`config.mk`:
```
export PLATFORM = ihp-sg13g2
export DESIGN_NAME = load_hazard_scoreboard
export DESIGN_NICKNAME = d
export VERILOG_FILES = /design/src/rtl/load_hazard_scoreboard.sv
export SDC_FILE = /design/constraint.sdc
export NUM_CORES = 1
export LEC_CHECK = 0
export ABC_AREA = 1
export BUFFER_PORTS_ARGS = -buffer_cell sg13g2_buf_4
export CAP_MARGIN = 15
export CORE_ASPECT_RATIO = 1.75
export CORE_UTILIZATION = 59
export CTS_CLUSTER_DIAMETER = 80
export DETAILED_ROUTE_END_ITERATION = 7
export PLACE_DENSITY_LB_ADDON = 0.3
export SETUP_SLACK_MARGIN = 0.15
export SYNTH_ARGS = -nofsm -noshare
export SYNTH_HDL_FRONTEND = slang
export SYNTH_SLANG_ARGS = --single-unit
```
`constraint.sdc`:
```
create_clock -name clk -period 2 [get_ports clk]
set_input_delay 0.4 -clock clk [delete_from_list [all_inputs] [get_ports clk]]
set_output_delay 0.4 -clock clk [all_outputs]
set_load 0.03 [all_outputs]
```
`src/rtl/load_hazard_scoreboard.sv`:
```
// Decode-stage load-use hazard detector: tracks pending load destinations per register,
// stalls ID until forwarding can cover its sources, and counts stall cycles.
module load_hazard_scoreboard #(
    parameter int NREG     = 32,
    parameter int AW       = 5,
    parameter int LOAD_LAT = 1,
    parameter int CW       = 2,
    parameter int SCW      = 16
) (
    input  logic            clk,
    input  logic            rst_n,
    input  logic            id_valid,
    input  logic [AW-1:0]   id_rs,
    input  logic [AW-1:0]   id_rt,
    input  logic            id_uses_rt,
    input  logic            id_wr_en,
    input  logic [AW-1:0]   id_rd,
    input  logic            id_is_load,
    input  logic            flush,
    output logic            stall,
    output logic            pc_write,
    output logic            ifid_write,
    output logic            idex_bubble,
    output logic [NREG-1:0] busy_mask,
    output logic [SCW-1:0]  stall_cycles
);

    logic [NREG-1:0][CW-1:0] pend_flat;
    logic [SCW-1:0]          stall_cycles_reg;
    logic [SCW-1:0]          stall_cycles_next;
    logic                    rs_hazard;
    logic                    rt_hazard;
    logic                    issue;
    logic                    issue_write;

    // Sources are compared against pre-issue state, so an instruction never waits on itself.
    assign rs_hazard   = (id_rs != '0) && (pend_flat[id_rs] != '0);
    assign rt_hazard   = id_uses_rt && (id_rt != '0) && (pend_flat[id_rt] != '0);
    assign stall       = id_valid && !flush && (rs_hazard || rt_hazard);
    assign issue       = id_valid && !stall && !flush;
    assign issue_write = issue && id_wr_en && (id_rd != '0);

    assign pc_write    = !stall;
    assign ifid_write  = !stall;
    assign idex_bubble = stall || flush;

    generate
        for (genvar gi = 0; gi < NREG; gi++) begin : g_reg
            if (gi == 0) begin : g_zero
                assign pend_flat[gi] = '0;
                assign busy_mask[gi] = 1'b0;
            end else begin : g_pend
                logic [CW-1:0] cnt_reg;
                logic [CW-1:0] cnt_next;
                logic          hit;

                assign hit = issue_write && (id_rd == AW'(gi));

                // A newer ALU write clears the entry: its result forwards ahead of the old load.
                always_comb begin
                    cnt_next = cnt_reg;
                    if (hit && id_is_load) begin
                        cnt_next = CW'(LOAD_LAT);
                    end else if (hit) begin
                        cnt_next = '0;
                    end else if (cnt_reg != '0) begin
                        cnt_next = cnt_reg - 1'b1;
                    end
                end

                always_ff @(posedge clk) begin
                    if (!rst_n) begin
                        cnt_reg <= '0;
                    end else begin
                        cnt_reg <= cnt_next;
                    end
                end

                assign pend_flat[gi] = cnt_reg;
                assign busy_mask[gi] = (cnt_reg != '0);
            end
        end
    endgenerate

    always_comb begin
        stall_cycles_next = stall_cycles_reg;
        if (stall && (stall_cycles_reg != {SCW{1'b1}})) begin
            stall_cycles_next = stall_cycles_reg + 1'b1;
        end
    end

    always_ff @(posedge clk) begin
        if (!rst_n) begin
            stall_cycles_reg <= '0;
        end else begin
            stall_cycles_reg <= stall_cycles_next;
        end
    end

    assign stall_cycles = stall_cycles_reg;

endmodule
```
# --- Word-level counts from Yosys, hierarchy flattened ---
# Index checks and enable logic that the tools add are counted.
word_totals:
  register_bits: 78
  latch_bits: 0
  ram_bits: 0
  rom_bits: 0
  in_bits: 22
  out_inout_bits: 52
  elab_cells: 401
  memories: 0
op_classes:
  addsub: 32
  n_mul: 0
  div_mod_pow: 0
  n_lt_le_gt_ge: 2
  eq_ne: 32
  shift: 0
  n_mux: 97
  bitwise_logic: 1
  n_reduce_logical: 174
ops:
  columns: ["op", "count"]
  rows:
  - ["1-bit 2-to-1 mux", 93]
  - ["3-bit nonzero test", 31]
  - ["3-bit OR reduction", 31]
  - ["5-bit equality test (second input constant)", 16]
  - ["1-bit logical AND", 72]
  - ["2-bit nonzero test", 33]
  - ["2-bit by 1-bit subtractor with 2-bit output (second input constant)", 31]
  - ["5-bit by 4-bit equality test with 1-bit output (second input constant)", 8]
  - ["2-bit binary-select mux with 5-bit select", 2]
  - ["5-bit by 3-bit equality test with 1-bit output (second input constant)", 4]
  - ["16-bit by 1-bit adder with 16-bit output (second input constant)", 1]
  - ["16-bit inequality test (second input constant)", 1]
  - ["5-bit nonzero test", 3]
  - ["5-bit by 6-bit < comparator with 1-bit output (second input constant)", 2]
  - ["5-bit by 2-bit equality test with 1-bit output (second input constant)", 2]
  - ["5-bit by 1-bit equality test with 1-bit output (second input constant)", 1]
  - ["2-bit 2-to-1 mux", 2]
  - ["1-bit logical NOT", 2]
  - ["1-bit logical OR", 2]
  - ["1-bit inverter", 1]

# --- Logic depth before layout (Yosys ltp) ---
logic_depth:
  depth_word: 14
  ltp_mapped: 19
  ltp_nobuf: 16

# --- Least setup slack after synthesis ---
# Ideal clock, no wire load.
synth_timing:
  path_kind: "input to output"
  from: "input port id_rs[0]"
  to: "output port idex_bubble"
  arrival_ps: 1530
  setup_slack_ps: 70
  path_stages: 14
  path_buffers: 1
  path_cell_list: "buf_4 > nand2_1 > inv_1 > nand2_1 > nand3_1 > nor2_1 > nor2_1 > nand2_1 > nand2_1 > nand2_1 > nand2_1 > a21oi_2 > inv_1 > nand2_1"
synth_between:
  elab_chain_len: 7
  word_cells_on_any_way: 8
synth_rtl:
  columns: ["item", "line", "text"]
  rows:
  - ["start: declaration", "13", "input logic [AW-1:0] id_rs,"]
  - ["2-bit binary-select mux with 5-bit select", "37", "assign rs_hazard = (id_rs != '0) && (pend_flat[id_rs] != '0);"]
  - ["2-bit 2-to-1 mux (not written as such)", "37", null]
  - ["2-bit nonzero test", "37", null]
  - ["1-bit logical AND *", "37", null]
  - ["1-bit logical OR *", "39", "assign stall = id_valid && !flush && (rs_hazard || rt_hazard);"]
  - ["1-bit logical AND *", "39", null]
  - ["1-bit logical OR *", "45", "assign idex_bubble = stall || flush;"]
  - ["end: declaration", "23", "output logic idex_bubble,"]
# Every way passes the cells marked *; elsewhere a longest branch is shown, timed or not. The select of a mux whose other input is x is not followed.

# --- Worst setup path in the final report ---
layout_timing:
  from: "input port id_rt[0]"
  to: "output port idex_bubble"
layout_between:
  elab_chain_len: 7
  word_cells_on_any_way: 9
layout_rtl:
  columns: ["item", "line", "text"]
  rows:
  - ["start: declaration", "14", "input logic [AW-1:0] id_rt,"]
  - ["2-bit binary-select mux with 5-bit select", "38", "assign rt_hazard = id_uses_rt && (id_rt != '0) && (pend_flat[id_rt] != '0);"]
  - ["2-bit 2-to-1 mux (not written as such)", "38", null]
  - ["2-bit nonzero test", "38", null]
  - ["1-bit logical AND *", "38", null]
  - ["1-bit logical OR *", "39", null]
  - ["1-bit logical AND *", "39", null]
  - ["1-bit logical OR *", "45", null]
# Marked as above.

==> results.toml <==
[floorplanning]
nWellTaps = 0
dieArea_um2 = 25500
initial_utilization_pct = 61.1
fp.dieH_um = 199
placementRows = 42
core_um2 = 14800
die_width_um = 129
ios = 74

[worst_setup_path]
cp_max_fo = 5
required_ns = 1.60
criticalPathCategory = "in2out"
arrival_ns = 1.45
critPathLaunchType = "primary input"
critPathCaptureType = "primary output"

[routing]
drc = 0
drtAntennaViolNets = 0
routedLengthmetal2_um = 10800
wl_metal3_um = 7550
via_count = 5231
drtIter0Drc = 371
post_drt_wl_per_cell_um = 22.2
wl_metal4_um = 1980
viasPerCell = 5.72
drt_first_pass_iters = 5
wl_um = 20300

[synthesis]
synth_area_per_cell_um2 = 12.7
synthCells = 711
synth_top_area_cell = "dfrbpq_1"
synth_cell_types = 25
synthTopCellsByArea = "dfrbpq_1, nand2_1, nand3_1, nor2_1, a21oi_1"
ys_seq_area_share_pct = 42.3
synth-seq-cells = 78
synth_area_um2 = 9040
synth_top_area_share_pct = 42.3
yosys_warnings = 1

[sta]
worstMarginPinSlew_ns = 0.508
hold_violations = 0
fmax_mhz = 540
setup_tns_ns = 0
finalWorstSetupSlack_ns = 0.150
min_period_ns = 1.85
finalMaxSlewViolations = 0
maxSlewHeadroom_pct = 79.8
min_period_over_period_pct = 92.5
setup_viol = 0
drv_fanout = 1
rsz0062_at_grt = "true"
finClkSkew_ns = 0.0100

[clock_network]
clkTransAtPathRegs_ns = 0.03
h-tree-depth = 4
numCtsBuffers = 17
clk_latency_ns = 0.30
cts_tree = "built"
cts_root_buffer = "buf_8"
cts_max_path_buffers = 2
cts_sinks = 78
ctsHoldBuffers = 0

[finish]
stdcell_area_um2 = 12000
drive_gt1_share_pct = 22.6
multi_input_area_um2 = 4770
fillerInstances = 580
regArea_um2 = 3830
area_delta_synth_final_pct = 32.7
largest_reg_flops = 62
antenna_cells = 0
nets = 937

[run_status]
status = "finished, violations left"
failed_checks = "fanout limit"

[global_routing]
grt.overflow.total = 0
grt_pass1_vias = 4958
grt_max_degree = 17
grt_util_all_layers_pct = 10.9
antenna_found_initial = 0
grt_pass1_wl_um = 31200

[placement]
io_buffers = 72
placed_area_um2 = 10800
place_congestion = 0.480
pre_cts_ws_ns = -0.0694
post-dp-hpwl_um = 15800

[power_and_ir_drop]
irDropWorstVdd_mv = 7.15
powerDensity_nw_per_um2 = 339
p_leak_nw = 268

[flow_run]
drv_cap = 0

[worst_hold_path]
hold_path.class = "reg2reg"
==> critical path: stages <==
cell and delay (ns):
buf_8 0.07, nor2_2 0.11, buf_2 0.12, nand2_1 0.06
o21ai_1 0.06, nor2_2 0.07, nor2_2 0.07, nor2_2 0.05
nor2_1 0.07, nor2b_1 0.05, nand2_2 0.05, a21oi_2 0.10
inv_4 0.05, nand2_2 0.06, buf_8 0.09
==> synth_stat cells, drive strengths merged <==
cell and instances:
nand2 194, nor2 99, nand3 94, dfrbpq 78, inv 59, a21oi 52
nor2b 43, nand2b 33, buf 32, xnor2 9, nor3 6, o21ai 4
xor2 3, nand4 2, nand3b 1, tiehi 1, tielo 1
==> cells in the final DEF (no fill, tap or decap), types with 16 or more instances in the layout <==
| cell type | n |
|---|---|
| dfrbpq_1 | 73 |
| inv_1 | 49 |
| nor2_1 | 58 |
| tiehi | 78 |
| nand2_1 | 169 |
| buf_1 | 51 |
| nand2b_1 | 31 |
| a21oi_1 | 40 |
| nand2_2 | 25 |
| buf_16 | 16 |
| nor2_2 | 41 |
| buf_4 | 71 |
| nor2b_1 | 40 |
| nand3_1 | 94 |
==> layout make-up <==
class | count | share of cell area (%)
timing repair buffer | 140 | 14.2
clock inverter | 2 | 0.0907
clock buffer | 17 | 6.25
inverter | 59 | 2.92
sequential | 78 | 31.9
tie | 79 | 4.78
multi-input combinational | 540 | 39.8
==> kinds of logic (layout without fill, tap and decap cells) <==
family                 after synthesis  in the layout  share of synthesized area (%)
AND/OR/NAND/NOR                    472            472                           42.4
buffers and inverters               91            218                           6.97
XOR/XNOR                            12             12                           1.93
AO/OA/AOI/OAI                       56             56                           6.28
flip-flops                          78             78                           42.3
other                                2             79                          0.161
==> layer usage <==
metal   vias up  global-route usage [%]  share of wire [%]
Metal1     2636                       -                  -
Metal4        4                    1.56                9.7
Metal2     2326                    29.4                 53
Metal5        -                       0               0.15
Metal3      265                    14.5                 37
==> worst paths after layout <==
kind,cells after the start,endpoint,slack (ns),startpoint
worst min-delay path,2,g_reg[13].g_pend.cnt_reg[1]$_SDFFE_PP0P_,0.28,g_reg[13].g_pend.cnt_reg[0]$_SDFFE_PN0P_
worst min register to register,2,g_reg[13].g_pend.cnt_reg[1]$_SDFFE_PP0P_,0.28,g_reg[13].g_pend.cnt_reg[0]$_SDFFE_PN0P_
worst max register to register,16,g_reg[15].g_pend.cnt_reg[0]$_SDFFE_PN0P_,0.28,g_reg[28].g_pend.cnt_reg[1]$_SDFFE_PP0P_
worst max-delay path,15,idex_bubble,0.15,id_rt[0]
==> power by group <==
part	internal, mW	total, mW	switching [mW]
clock	1.20	1.70	0.502
combinational	0.0925	0.252	0.159
sequential	2.12	2.12	0.00244
==> metrics by stage <==
step	instances	hold WS, ns	utilization (%)	power, mW
after floorplan	788	0.253	-	2.28
after global placement	875	0.262	72.9	2.35
after detailed placement	875	0.273	72.9	2.36
after CTS	897	0.273	78.3	4.06
after global routing	915	0.280	81.1	4.18
final	915	0.277	81.1	4.07
==> what timing repair did <==
action | in CTS | in global routing
endpoints found under the setup margin | 17 | 32
resized for setup | 4 | 76
setup buffers | 3 | 18
pin swaps | 1 | 24
Note: power is estimated with default switching activity, not from simulation.
